**config.mk**
```make
export PLATFORM = asap7
export DESIGN_NAME = interconnect_cfg_loader
export DESIGN_NICKNAME = d
export VERILOG_FILES = /design/src/rtl/interconnect_cfg_loader.sv
export SDC_FILE = /design/constraint.sdc
export NUM_CORES = 1
export LEC_CHECK = 0
export BUFFER_PORTS_ARGS = -buffer_cell BUFx3_ASAP7_75t_R
export CAP_MARGIN = 20
export CORE_ASPECT_RATIO = 1.4
export CORE_MARGIN = 1
export CORE_UTILIZATION = 30
export CORNER = TC
export CTS_BUF_LIST = BUFx4_ASAP7_75t_R BUFx8_ASAP7_75t_R
export DETAILED_ROUTE_END_ITERATION = 16
export GPL_ROUTABILITY_DRIVEN = 0
export PLACE_DENSITY = 0.53
export REMOVE_ABC_BUFFERS = 1
export SETUP_SLACK_MARGIN = 50.0
export SLEW_MARGIN = 40
export SYNTH_ARGS = -nofsm -noshare
export SYNTH_HDL_FRONTEND = slang
export SYNTH_SLANG_ARGS = --single-unit
```
**constraint.sdc**
```tcl
# times in ps, capacitances in fF
create_clock -name clk -period 315 [get_ports clk]
set_input_delay 94.5 -clock clk [delete_from_list [all_inputs] [get_ports clk]]
set_output_delay 94.5 -clock clk [all_outputs]
set_load 0.5 [all_outputs]
```
**src/rtl/interconnect_cfg_loader.sv**
```systemverilog
// Serial bitstream loader that hunts for a sync word, then shifts in the per-CLB interconnect switch codes.
// Optional even-parity check on the payload is enabled by defining CFG_PARITY_EN.
module interconnect_cfg_loader #(
  parameter int          NUM_INPUTS   = 4,
  parameter int          SW_WIDTH     = 5,
  parameter logic [7:0]  SYNC_WORD    = 8'hA5,
  parameter int          SYNC_TIMEOUT = 255
) (
  input  logic                           clk,
  input  logic                           reset,
  input  logic                           cfg_start,
  input  logic                           cfg_valid,
  input  logic                           cfg_data,
  output logic                           cfg_ready,
  output logic [NUM_INPUTS*SW_WIDTH-1:0] switch_bus,
  output logic                           prgm_b,
  output logic                           CLB_prgm_b,
  output logic                           cfg_busy,
  output logic                           cfg_error
);

  localparam int PAYLOAD_W = NUM_INPUTS * SW_WIDTH;
  localparam int CNT_MAX   = (SYNC_TIMEOUT > PAYLOAD_W) ? SYNC_TIMEOUT : PAYLOAD_W;
  localparam int CNT_W     = $clog2(CNT_MAX + 1);

`ifdef CFG_PARITY_EN
  typedef enum logic [2:0] {IDLE, SYNC, LOAD, PARITY, COMMIT, DONE, ERROR} state_t;
`else
  typedef enum logic [2:0] {IDLE, SYNC, LOAD, COMMIT, DONE, ERROR} state_t;
`endif

  state_t                 state, state_next;
  logic [6:0]             sync_sr;      // older 7 bits; the incoming bit completes the 8-bit window
  logic [7:0]             sync_win;
  logic [CNT_W-1:0]       bit_cnt;
  logic [PAYLOAD_W-1:0]   payload;
  logic                   accept;
  logic                   clear_pass;
`ifdef CFG_PARITY_EN
  logic                   parity;
`endif

  always_ff @(posedge clk or posedge reset) begin
    if (reset) state <= IDLE;
    else       state <= state_next;
  end

  always_comb begin
    state_next = state;
    clear_pass = 1'b0;
    cfg_ready  = 1'b0;
    cfg_busy   = 1'b0;
    cfg_error  = 1'b0;
    case (state)
      SYNC, LOAD: begin
        cfg_ready = 1'b1;
        cfg_busy  = 1'b1;
      end
`ifdef CFG_PARITY_EN
      PARITY: begin
        cfg_ready = 1'b1;
        cfg_busy  = 1'b1;
      end
`endif
      COMMIT:  cfg_busy  = 1'b1;
      ERROR:   cfg_error = 1'b1;
      default: ;
    endcase
    accept   = cfg_valid & cfg_ready;
    sync_win = {sync_sr, cfg_data};

    // A start pulse outranks any bit accepted in the same cycle
    if (cfg_start && state != COMMIT) begin
      state_next = SYNC;
      clear_pass = 1'b1;
    end else if (state == COMMIT) begin
      state_next = DONE;
    end else if (accept) begin
      case (state)
        SYNC: begin
          if (sync_win == SYNC_WORD)                     state_next = LOAD;
          else if (bit_cnt == CNT_W'(SYNC_TIMEOUT - 1))  state_next = ERROR;
        end
        LOAD: begin
          if (bit_cnt == CNT_W'(PAYLOAD_W - 1)) begin
`ifdef CFG_PARITY_EN
            state_next = PARITY;
`else
            state_next = COMMIT;
`endif
          end
        end
`ifdef CFG_PARITY_EN
        PARITY: state_next = (parity ^ cfg_data) ? ERROR : COMMIT;
`endif
        default: ;
      endcase
    end
  end

  always_ff @(posedge clk or posedge reset) begin
    if (reset) begin
      sync_sr    <= '0;
      bit_cnt    <= '0;
      payload    <= '0;
      switch_bus <= '0;
      prgm_b     <= 1'b0;
      CLB_prgm_b <= 1'b1;
`ifdef CFG_PARITY_EN
      parity     <= 1'b0;
`endif
    end else begin
      if (clear_pass) begin
        sync_sr    <= '0;
        bit_cnt    <= '0;
        CLB_prgm_b <= 1'b1;
`ifdef CFG_PARITY_EN
        parity     <= 1'b0;
`endif
      end else if (accept) begin
        if (state == SYNC) begin
          sync_sr <= sync_win[6:0];
          bit_cnt <= (sync_win == SYNC_WORD) ? '0 : bit_cnt + CNT_W'(1);
        end else if (state == LOAD) begin
          payload <= {payload[PAYLOAD_W-2:0], cfg_data};
          bit_cnt <= bit_cnt + CNT_W'(1);
`ifdef CFG_PARITY_EN
          parity  <= parity ^ cfg_data;
`endif
        end
      end
      if (state == COMMIT) begin
        switch_bus <= payload;
        prgm_b     <= 1'b1;
        CLB_prgm_b <= 1'b0;
      end
    end
  end

endmodule

```
==> summary.md, run 1 <==
| Metric | Value |
|---|---|
| Hold Crit Class | in2async |
| Final setup violating endpoints | 2 |
| Detail Route M3 WL | 426 um |
| Clock network power share | 20.6% |
| Critical path's top delay family | flip-flops |
| Sequential Power Share | 36.5% |
| Final worst path period need | approximately 330 ps |
| Slew margin rel. | 70.15% |
| Period utilization | 103.2% |
| # IOs | 30 |
| Number of cell rows | between 50 and 60 |
| Starting Density | between 30% and 40% |
| Final Instance Count excl. Fillers | 498 |
| Critical path arrival | 231 ps |
| CTS tree | built |
| Sw frac | between 30 and 40% |
| Dominant synthesized flop cell | DFFASRHQNx1 |
| Internal power component | 0.0004802 W |
| # Max-Cap Violations | 0 |
| Critical path, cell by cell | BUFx3 -> AND3x4 -> OR2x2 -> BUFx3 |
| WL final | 809 um |
| Fraction of registers with async set/reset | 100.0% |
| Synth cell types | 33 |
| Worst-Skew Late Latency | between 60 and 70 ps |
| Port Buffers | 29 |
| Cells after synthesis | 276 |
| RSZ-0062 raised after global routing | yes |
| Die area | 192.2 um^2 |
| Die W | approximately 12 um |
| Post-synthesis sequential area ratio | 54.09% |
| CP Max Fanout | 3 |
| Leak | between 40 and 50 nW |
| Hold Violations, Final | 0 |
| Synth top area share | 54.09% |
| Drt initial violations | 108 |
| Worst setup startpoint | state[1] |
| Slowest-stage cell, CP | DFFASRHQNx1 |
| Clk slew on worst S/H paths | 22 ps |
| Reg2reg path depth | 8 |
| Largest cells by area after synthesis | DFFASRHQNx1 54%, OA21x2 6.6%, NAND2x1 6.4% |
| Vias | ~2.8k |
| Violated checks | negative setup slack |
| Chip height | between 15 and 20 um |
| CP endpoint | cfg_ready |
| Pre-antenna DRT Iters | 3 |
| Post-layout nets | 396 |
| Setup Skew | around 4.3 ps |
| Max-slew violation count | 0 |
| CP peak stage delay | 74 ps |
| Status | finished with violations |
| Area grow syn2layout | 28.88% |
| M2 wire length | around 320 um |
| Worst R2R End | bit_cnt[7] |
| Post-DP HPWL | around 510 um |
| Core ar. | 136.8 um^2 |
| Via/cell ratio | 5.612 |
| Worst Tran Pin Value | roughly 96 ps |
| CP most frequent cell | BUFx3 |
| Root buf cell | BUFx4 |
| M4 routed WL | 40 um |
| H-tree depth | 3 |
| Sw Pwr | 0.0002480 W |
| DRC | 0 |
| Number of cells on the critical path | 4 |
| Fmax | 3075 MHz |
| Placed Instances | about 460 |
| Total clock sinks | 60 |
| Startpoint Class | flop |
| Largest net degree at the start of global routing | 43 |
| Flop-to-flop setup slack | 23 ps |
| Power Dens Cells | 13,440 mW/mm^2 |
| Worst EP required | 221 ps |
| Antenna Nets Post-Route | 0 |
| Ys Warns | 1 |
| Wirelength per Cell | 1.624 um |
| Logic gate share of total power | 42.8% |
| Place WS | 21.51 ps |
| CP Class | reg2out |
| Gr usage total | 4.996% |
| Clock Path Buffers | 2 |
| Synthesized flop and latch total | 60 |
| Layout cell share with drive strength beyond 1 | 39.90% |
| Fillers | 681 |
| First-pass GRT wire length | between 1000 and 1500 um |
| Worst setup margin | -10.16 ps |
| Dominant cell type by area after synthesis | DFFASRHQNx1 |
| Synthesized area | 42.05 um^2 |
| CP endpoint kind | primary output |
| Ant. Diodes | 0 |
| Worst reg2reg startpoint | state[1] |
| Fin util | 39.61% |
| TritonCTS buffer count | 9 |
| Vias in the first global route | 2,613 |
| Grt total ovfl | 0 |
| Syn avg cell area | 0.1524 um^2 |
| VDD IR max | 3352 uV |
| Worst path bufs/invs | 2 |
per-stage QoR:
step	hold WS [ps]	TNS [ps]	cell area [um^2]	power [W]
global route	45.76	-27.65	54.19	0.0007563
CTS	46.89	-9.078	53.09	0.0007037
detailed placement	57.18	0	50.02	0.0005133
finish	46.90	-10.52	54.19	0.0007282
floorplan	53.90	-494.1	43.59	0.0004452
global placement	56.09	0	50.02	0.0005120
cell type report:
| type | instances | area (um^2) | share of cell area [%] |
|---|---|---|---|
| timing repair buffer | 57 | 5.599 | 10.33 |
| inverter | 44 | 2.027 | 3.740 |
| clock buffer | 11 | 1.123 | 2.072 |
| tie | 60 | 2.624 | 4.843 |
| sequential | 60 | 22.74 | 41.97 |
| multi-input combinational | 159 | 16.77 | 30.94 |
| tap | 102 | 2.974 | 5.488 |
| clock inverter | 5 | 0.3353 | 0.6188 |
logic make-up (layout without fill, tap and decap cells):
| group | count (synthesis) | after routing | share of synthesized area, % |
|---|---|---|---|
| DFF | 60 | 60 | 54.09 |
| other | 1 | 60 | 0.1040 |
| xor gates and xnor gates | 5 | 5 | 2.011 |
| AOI/OAI and AO/OA | 74 | 74 | 19.31 |
| and+or+nand+nor | 79 | 80 | 17.27 |
| buffers and inverters | 57 | 117 | 7.212 |
routing by layer:
| metal | global-route usage, % | vias up | part of all wire [%] |
|---|---|---|---|
| M7 | 0 | - | 0 |
| M2 | 10.64 | 1622 | 40 |
| M5 | 1.772 | 0 | 2.2 |
| M4 | 1.653 | 22 | 4.9 |
| M6 | 0 | 0 | 0 |
| M3 | 10.29 | 90 | 53 |
| M1 | - | 1061 | - |
flip-flops by register name, summed over array words and instances (netlist names):
| name | cells |
|---|---|
| prgm_b | 1 |
| bit_cnt | 8 |
| switch_bus | 20 |
| payload | 20 |
| sync_sr | 7 |
| CLB_prgm_b | 1 |
| state | 3 |
synth_stat cells (3+ instances only):
cell type / n
AND3x2: 3
AO21x1: 12
AND3x1: 6
XNOR2x1: 3
BUFx2: 11
INVx1: 41
AOI21x1: 20
OA21x2: 27
AND2x2: 24
DFFASRHQNx1: 60
NAND2x1: 31
OA211x2: 10
cell usage in the layout (no fill, tap or decap), types with 3 or more instances in the layout:
master	count
BUFx4	11
AO21x1	12
AND2x2	24
AND3x2	3
BUFx6f	6
XNOR2x1	3
BUFx3	48
AND3x1	4
NAND2x1	28
INVx2	6
OA21x2	27
AOI21x1	20
TIEHIx1	60
INVx1	40
DFFASRHQNx1	60
OA211x2	10
NAND2x2	3
worst min path at each step:
stage / startpoint / depth (start not counted) / end / slack, ps
after detailed placement: prgm_b / 1 / prgm_b / 57
after global routing: reset / 2 / payload[15] / 46
final: reset / 2 / payload[15] / 47
after global placement: prgm_b / 1 / prgm_b / 56
after CTS: reset / 2 / payload[15] / 47
after floorplan: prgm_b / 1 / prgm_b / 54
power groups by stage:
stage          Clock (W)  Combinational, W  Sequential (W)
2_1_floorplan          0          0.000168        0.000277
3_3_place_gp           0          0.000234        0.000278
3_5_place_dp           0          0.000236        0.000277
4_1_cts         0.000153          0.000285        0.000266
5_1_grt         0.000161          0.000327        0.000268
6_report        0.000150          0.000312        0.000266
repair_timing:
action / 4_1_cts / 5_1_grt
cloned: 0 / 4
endpoints found under the setup margin: 12 / 53
resized for setup: 9 / 16
hold buffers: 0 / 0
setup buffers: 14 / 2
pin swaps: 10 / 9
Power figures use the tool's default switching activity.
==> inputs of run 2 (changes only) <==
Settings changed: CORE_UTILIZATION 30 to 45, PLACE_DENSITY 0.53 to 0.7.
==> run 2 against run 1 <==
The flow still finishes with violations (negative setup slack). Utilization is 20 points higher. Design area grew 0.83%. Fmax grew 2.3%. Count of clock-buffer cells in the layout did not move. Worst hold slack got worse by 1.2 ps. Wire length shrank 11%. Combinational power rose by 1%. Largest cell class unchanged.
==> summary.md, run 2 (synthesis results as in run 1) <==
| Metric | Value |
|---|---|
| Status | finished with violations |
| CP Max Fanout | 2 (-1) |
| H-tree depth | 3 (unchanged) |
| Total clock sinks | 60 (unchanged) |
| Violated checks | negative setup slack |
| Place WS | 25.02 ps (+3.507 ps) |
| Pre-antenna DRT Iters | 3 (unchanged) |
| CTS tree | built |
| # Max-Cap Violations | 0 (unchanged) |
| Post-DP HPWL | 473.3 um (-7.9%) |
| Register area | 22.74 um^2 (unchanged) |
| Post-route cell area | 54.65 um^2 (+0.83%) |
| Setup Skew | 3.855 ps (-0.4863 ps) |
| Layout cell share with drive strength beyond 1 | 39.55% (-0.35 points) |
| Final worst path period need | 318.0 ps (-7.199 ps) |
| Hold Violations, Final | 0 (unchanged) |
| Final Power | 0.0007337 W (+0.75%) |
| Drt initial violations | 62 (-43%) |
| Clk slew on worst S/H paths | 21 ps (about the same) |
| Hold Crit Class | in2async |
| Vias | 2,767 (-1.0%) |
| Starting Density | 45.78% (+15 points) |
| Most frequent cells in the layout | 60 x DFFASRHQNx1, 60 x TIEHIx1, 49 x BUFx3 |
| Die W | 10.17 um (-15%) |
| Via/cell ratio | 5.753 (+2.5%) |
| Gr usage total | 6.939% (+1.9 points) |
| DRC | 0 (unchanged) |
| CP endpoint kind | primary output |
| Slew margin rel. | 66.90% (-3.2 points) |
| TritonCTS buffer count | 9 (unchanged) |
| Top Registers | payload x20, switch_bus x20, bit_cnt x8 |
| Placed Instances | 442 (-4.3%) |
| Worst EP required | 221 ps (about the same) |
| First-pass GRT wire length | 1187 um (-5.1%) |
| Port Buffers | 29 (unchanged) |
| RSZ-0062 raised after global routing | yes |
| Die area | 136.6 um^2 (-29%) |
| Wirelength per Cell | 1.497 um (-7.9%) |
| Root buf cell | BUFx4 |
| Worst-Skew Late Latency | 62 ps (about the same) |
| Worst setup margin | -2.957 ps (+7.199 ps) |
| Final setup violating endpoints | 2 (unchanged) |
| Final Instance Count excl. Fillers | 481 (-3.4%) |
| Multi-input gate area | 17.38 um^2 (+3.7%) |
| Core ar. | 91.85 um^2 (-33%) |
| WL final | 720 um (-11%) |
| Area grow syn2layout | 29.96% |
| Grt total ovfl | 0 (unchanged) |
| Largest net degree at the start of global routing | 30 (-30%) |
| Max-slew violation count | 0 (unchanged) |
| Vias in the first global route | 2,605 (-0.31%) |
| Fillers | 482 (-29%) |
| Power Dens Cells | 13,430 mW/mm^2 (about the same) |
| Antenna Nets Post-Route | 0 (unchanged) |
| # IOs | 30 (unchanged) |
| CP Class | reg2out |
| Period utilization | 100.9% (-2.3 points) |
| Clock Path Buffers | 2 (unchanged) |
| Ant. Diodes | 0 (unchanged) |
| Post-layout nets | 397 (+0.25%) |
| Fmax | 3145 MHz (+2.3%) |
| Setup TNS | -5.262 ps (+5.257 ps) |
| Leak | 47.51 nW (+5.4%) |
| Startpoint Class | flop |
| Number of cell rows | 42 (-18%) |
| Chip height | 13.44 um (-16%) |
| Post-DP Area | 49.27 um^2 (-1.5%) |
| Worst Tran Pin Value | 105.9 ps (+10.39 ps) |
| VDD IR max | 3481 uV (+3.8%) |
| Critical path arrival | 223 ps (-7 ps) |
run 2: cell type report:
type / instances / share of cell area (%)
Tap cell: 84 / 4.482
Clock buffer: 11 / 2.054
Tie cell: 60 / 4.803
Multi-Input combinational cell: 158 / 31.80
Inverter: 44 / 3.682
Clock inverter: 5 / 0.6137
Sequential cell: 60 / 41.62
Timing Repair Buffer: 59 / 10.94
run 2: worst max-delay path, cell delays in order, from the launching register on:
cell         delay, ps
DFFASRHQNx1         69
BUFx3               25
AND3x1              27
OR2x2               23
BUFx3               16
run 2: final timing paths:
| check | from | to | slack (ps) | cells past startpoint |
|---|---|---|---|---|
| max in group asynchronous | reset | switch_bus[15] | 196 | 3 |
| max | state[1] | cfg_ready | -3 | 4 |
| min | reset | payload[12] | 46 | 2 |
| max reg2reg | state[0] | bit_cnt[1] | 10 | 8 |
| min in group clk | cfg_data | payload[0] | 57 | 2 |
| min reg2reg | payload[1] | payload[2] | 59 | 1 |
run 2: per-stage QoR:
| stage | util (%) | hold slack (ps) |
|---|---|---|
| after CTS | 57.68 | 44.05 |
| after global routing | 59.49 | 42.07 |
| final | 59.49 | 45.74 |
| after detailed placement | 53.63 | 61.53 |
| after global placement | 53.63 | 62.89 |
| after floorplan | - | 53.90 |
run 2: layer usage:
metal | up-vias | routed length (um) | track usage (%)
M2 | 1571 | 264 | 14.95
M6 | 0 | 0 | 0
M1 | 1059 | - | -
M7 | - | 0 | 0
M3 | 111 | 379 | 13.71
M5 | 0 | 21 | 2.813
M4 | 26 | 55 | 2.746
run 2: where the power goes:
group	internal [W]	leakage [nW]	switching [W]
Sequential	0.000245	11.4	0.0000223
Clock	0.0000676	1.65	0.0000827
Combinational	0.000177	34.5	0.000140
Total	0.000489	47.5	0.000245
run 2: what timing repair did:
action / 4_1_cts / 5_1_grt
pin swaps: 30 / 28
setup buffers: 18 / 4
hold buffers: 0 / 0
gates resized for setup: 16 / 19
endpoints found under the hold margin: 0 / 0
setup endpoints to repair: 14 / 54
gates cloned: 0 / 1
==> inputs of run 3 (changes only) <==
Settings changed: ABC_AREA set to 1, BUFFER_PORTS_ARGS -buffer_cell BUFx3_ASAP7_75t_R to not set, CAP_MARGIN 20 to not set, DONT_BUFFER_PORTS set to 1, PLACE_DENSITY 0.7 to 0.67.
==> run 3 against run 2 <==
The flow now finishes without violations. Worst hold slack got worse by 6.8 ps. Synthesized cell count rose by 21%. Largest power group is now sequential cells. Clock skew fell by 0.29 ps. Wire length rose by 1.3%. Critical endpoint is now cfg_busy. Die area rose by 9.0%. Combinational power fell by 41%. Critical path depth fell by 1. Sequential share of layout area fell by 0.12 points. Power fell by 24%. Via count rose by 2.6%. Area after synthesis rose by 11%.
==> summary.md, run 3 <==
| Metric | Value |
|---|---|
| Status | finished clean |
| Wirelength per Cell | 1.438 um (-3.9%) |
| VDD IR max | 2589 uV (-26%) |
| Startpoint Class | flop |
| CTS tree | built |
| Antenna Nets Post-Route | 0 (unchanged) |
| Cells after synthesis | 335 (+21%) |
| Final worst path period need | 296.2 ps (-21.77 ps) |
| CP peak stage delay | 73 ps (+4 ps) |
| H-tree depth | 3 (unchanged) |
| Syn avg cell area | 0.1392 um^2 (-8.6%) |
| Worst R2R End | bit_cnt[7] |
| Largest cells by area after synthesis | DFFASRHQNx1 49%, NOR2x1 9.4%, AO21x1 7.9% |
| Hold Crit Class | in2async |
| Fraction of registers with async set/reset | 100.0% (unchanged) |
| Worst path bufs/invs | 2 (unchanged) |
| Power Dens Cells | 10,170 mW/mm^2 (-24%) |
| Dominant synthesized flop cell | DFFASRHQNx1 |
| Drt initial violations | 70 (+13%) |
| Placed Instances | 474 (+7.2%) |
| Internal power component | 0.0003489 W (-29%) |
| Logic gate share of total power | 33.4% (-9.7 points) |
| Sw frac | 37.42% (+4.1 points) |
| TritonCTS buffer count | 9 (unchanged) |
| Post-synthesis sequential area ratio | 48.78% (-5.3 points) |
| Final Instance Count excl. Fillers | 507 (+5.4%) |
| Chip height | 14.04 um (+4.5%) |
| CP Max Fanout | 3 (+1) |
| Reg2reg path depth | 9 (+1) |
| Largest net degree at the start of global routing | 41 (+37%) |
| Slowest-stage cell, CP | DFFASRHQNx1 |
| Via/cell ratio | 5.600 (-2.7%) |
| Critical path, cell by cell | BUFx6f -> AO21x1 -> INVx2 |
| Clock network power share | 31.7% (+11 points) |
| Synthesized flop and latch total | 60 (unchanged) |
| Number of cell rows | 44 (+4.8%) |
| Port Buffers | 0 (-100%) |
| Place WS | 29.46 ps (+4.435 ps) |
| Vias in the first global route | 2,666 (+2.3%) |
| Die W | 10.60 um (+4.3%) |
| Sw Pwr | 0.0002087 W (-15%) |
| Worst setup margin | 18.82 ps (+21.77 ps) |
| Worst reg2reg startpoint | state[1] |
| Layout cell share with drive strength beyond 1 | 17.66% (-22 points) |
| Sequential Power Share | 34.9% (-1.5 points) |
| Root buf cell | BUFx4 |
| Slew margin rel. | 62.59% (-4.3 points) |
| Ys Warns | 1 (unchanged) |
| Period utilization | 94.03% (-6.9 points) |
| Synth top area share | 48.78% (-5.3 points) |
| Clk slew on worst S/H paths | 20 ps (-2 ps) |
| # Max-Cap Violations | 0 (unchanged) |
| Most frequent cells in the layout | 62 x INVx1, 60 x DFFASRHQNx1, 60 x TIEHIx1 |
| Critical path arrival | 202 ps (-22 ps) |
| Post-DP HPWL | 513.8 um (+8.6%) |
| Vias | 2,839 (+2.6%) |
| Clock Path Buffers | 2 (unchanged) |
| Commonest non-fill, non-tap cell in the layout | INVx1 |
| Final setup violating endpoints | 0 (-2) |
| Post-layout nets | 419 (+5.5%) |
| Dominant cell type by area after synthesis | DFFASRHQNx1 |
| Flop-to-flop setup slack | 38 ps (+28 ps) |
| Top Registers | payload x20, switch_bus x20, bit_cnt x8 |
| Synth cell count leaders | 64 x INVx1, 60 x DFFASRHQNx1, 50 x NOR2x1, 42 x AO21x1, 31 x NAND2x1 |
| Worst-Skew Late Latency | 61 ps (about the same) |
| Synthesized area | 46.63 um^2 (+11%) |
| Area grow syn2layout | 17.54% |
| Grt total ovfl | 0 (unchanged) |
| First-pass GRT wire length | 1226 um (+3.3%) |
| Synth cell types | 29 (-12%) |
| Ant. Diodes | 0 (unchanged) |
| Core ar. | 101.4 um^2 (+10%) |
| Count leader, synth | INVx1 |
| CP Class | reg2out |
| Number of cells on the critical path | 3 (-1) |
| CP endpoint kind | primary output |
| Max-slew violation count | 0 (unchanged) |
| Worst Tran Pin Value | 119.7 ps (+13.81 ps) |
| RSZ-0062 raised after global routing | yes |
| Hold Violations, Final | 0 (unchanged) |
| Pre-antenna DRT Iters | 3 (unchanged) |
| Critical path's top delay family | flip-flops |
| WL final | 729 um (+1.3%) |
| Die area | 148.9 um^2 (+9.0%) |
| Setup Skew | 3.563 ps (-0.2913 ps) |
| DRC | 0 (unchanged) |
| Fillers | 526 (+9.1%) |
| # IOs | 30 (unchanged) |
| Hold-fix buffers, CTS | 0 (unchanged) |
| Fmax | 3376 MHz (+7.4%) |
| Starting Density | 46.00% (+0.22 points) |
| Worst EP required | 221 ps (about the same) |
| Leak | 37.61 nW (-21%) |
| Final Power | 0.0005576 W (-24%) |
| Gr usage total | 6.468% (-0.47 points) |
| Total clock sinks | 60 (unchanged) |
==> run 3: cell types whose count changed in the layout (fill, tap and decap cells not counted), moves of 6 or more <==
cell and delta:
OA21x2 -23, NOR2x1 +48, OAI21x1 +18, AOI21x1 -10, INVx1 +22, AND2x2 -6
NAND3x1 +7, BUFx3 -35, AND2x4 -14, AO21x1 +30
==> run 3: cell families (layout without fill, tap and decap cells) <==
logic type / count (synthesis) / in the layout / synth area share [%]
xor gates and xnor gates: 5 / 5 / 1.720
and+or+nand+nor: 105 / 106 / 21.76
AOI/OAI and AO/OA: 82 / 82 / 17.73
buffers and inverters: 82 / 106 / 9.912
other: 1 / 60 / 0.09381
DFF: 60 / 60 / 48.78
==> run 3: worst max path at each step <==
stage,startpoint,slack [ps],end
final,state[1],19,cfg_busy
after global routing,state[0],9,cfg_ready
after CTS,state[1],16,cfg_ready
after detailed placement,state[1],29,bit_cnt[3]
after global placement,state[1],34,bit_cnt[7]
after floorplan,state[2],-44,payload[0]
==> run 3: metrics by stage <==
step                util (%)  cell area [um^2]  hold slack, ps  TNS, ps
floorplan                  -             47.81           66.37    -1214
global placement       50.32             51.00           70.03        0
detailed placement     50.32             51.00           69.66        0
CTS                    53.24             53.96           37.61        0
global route           54.07             54.81           34.99        0
finish                 54.07             54.81           38.92        0
==> run 3: worst register-to-register path, stage by stage (launching register included) <==
cell and delay, ps:
DFFASRHQNx1 73, BUFx6f 29, BUFx6f 18, BUFx6f 16
NOR2x2 12, AOI21x1 18, INVx3 16, OA21x2 42
OAI21x1 21, OAI21x1 15
==> run 3: power groups by stage <==
stage,sequential (W),combinational [W],clock (W)
after global placement,0.000206,0.000146,0
after global routing,0.000196,0.000196,0.000188
final,0.000195,0.000186,0.000177
after detailed placement,0.000206,0.000148,0
after floorplan,0.000207,0.000128,0
after CTS,0.000195,0.000173,0.000180
==> run 3: repair_timing <==
action	in CTS	in global routing
endpoints found under the setup margin	46	15
pin swaps	15	6
gates cloned	0	1
hold endpoints to repair	0	0
resized for setup	6	3
setup buffers	10	6
==> run 3: metal layers <==
metal	GRT usage, %	wire length, um	share of wire (%)	vias up
M6	0	0	0	0
M3	13.07	382	52	123
M4	2.545	59	8.1	28
M5	2.794	25	3.4	0
M1	-	-	-	1128
M7	0	0	0	-
M2	13.32	261	36	1560
==> run 3: area by class of cell <==
cell class              instances  area (um^2)  area share, %
inverters                      69        3.251          5.932
clock inverters                 3       0.2187         0.3990
multi-input cells             193        19.51          35.59
clock buffers                  13        1.618          2.953
repair buffers                 21        2.274          4.150
flip-flops and latches         60        22.74          41.50
tie cells                      60        2.624          4.789
well taps                      88        2.566          4.682
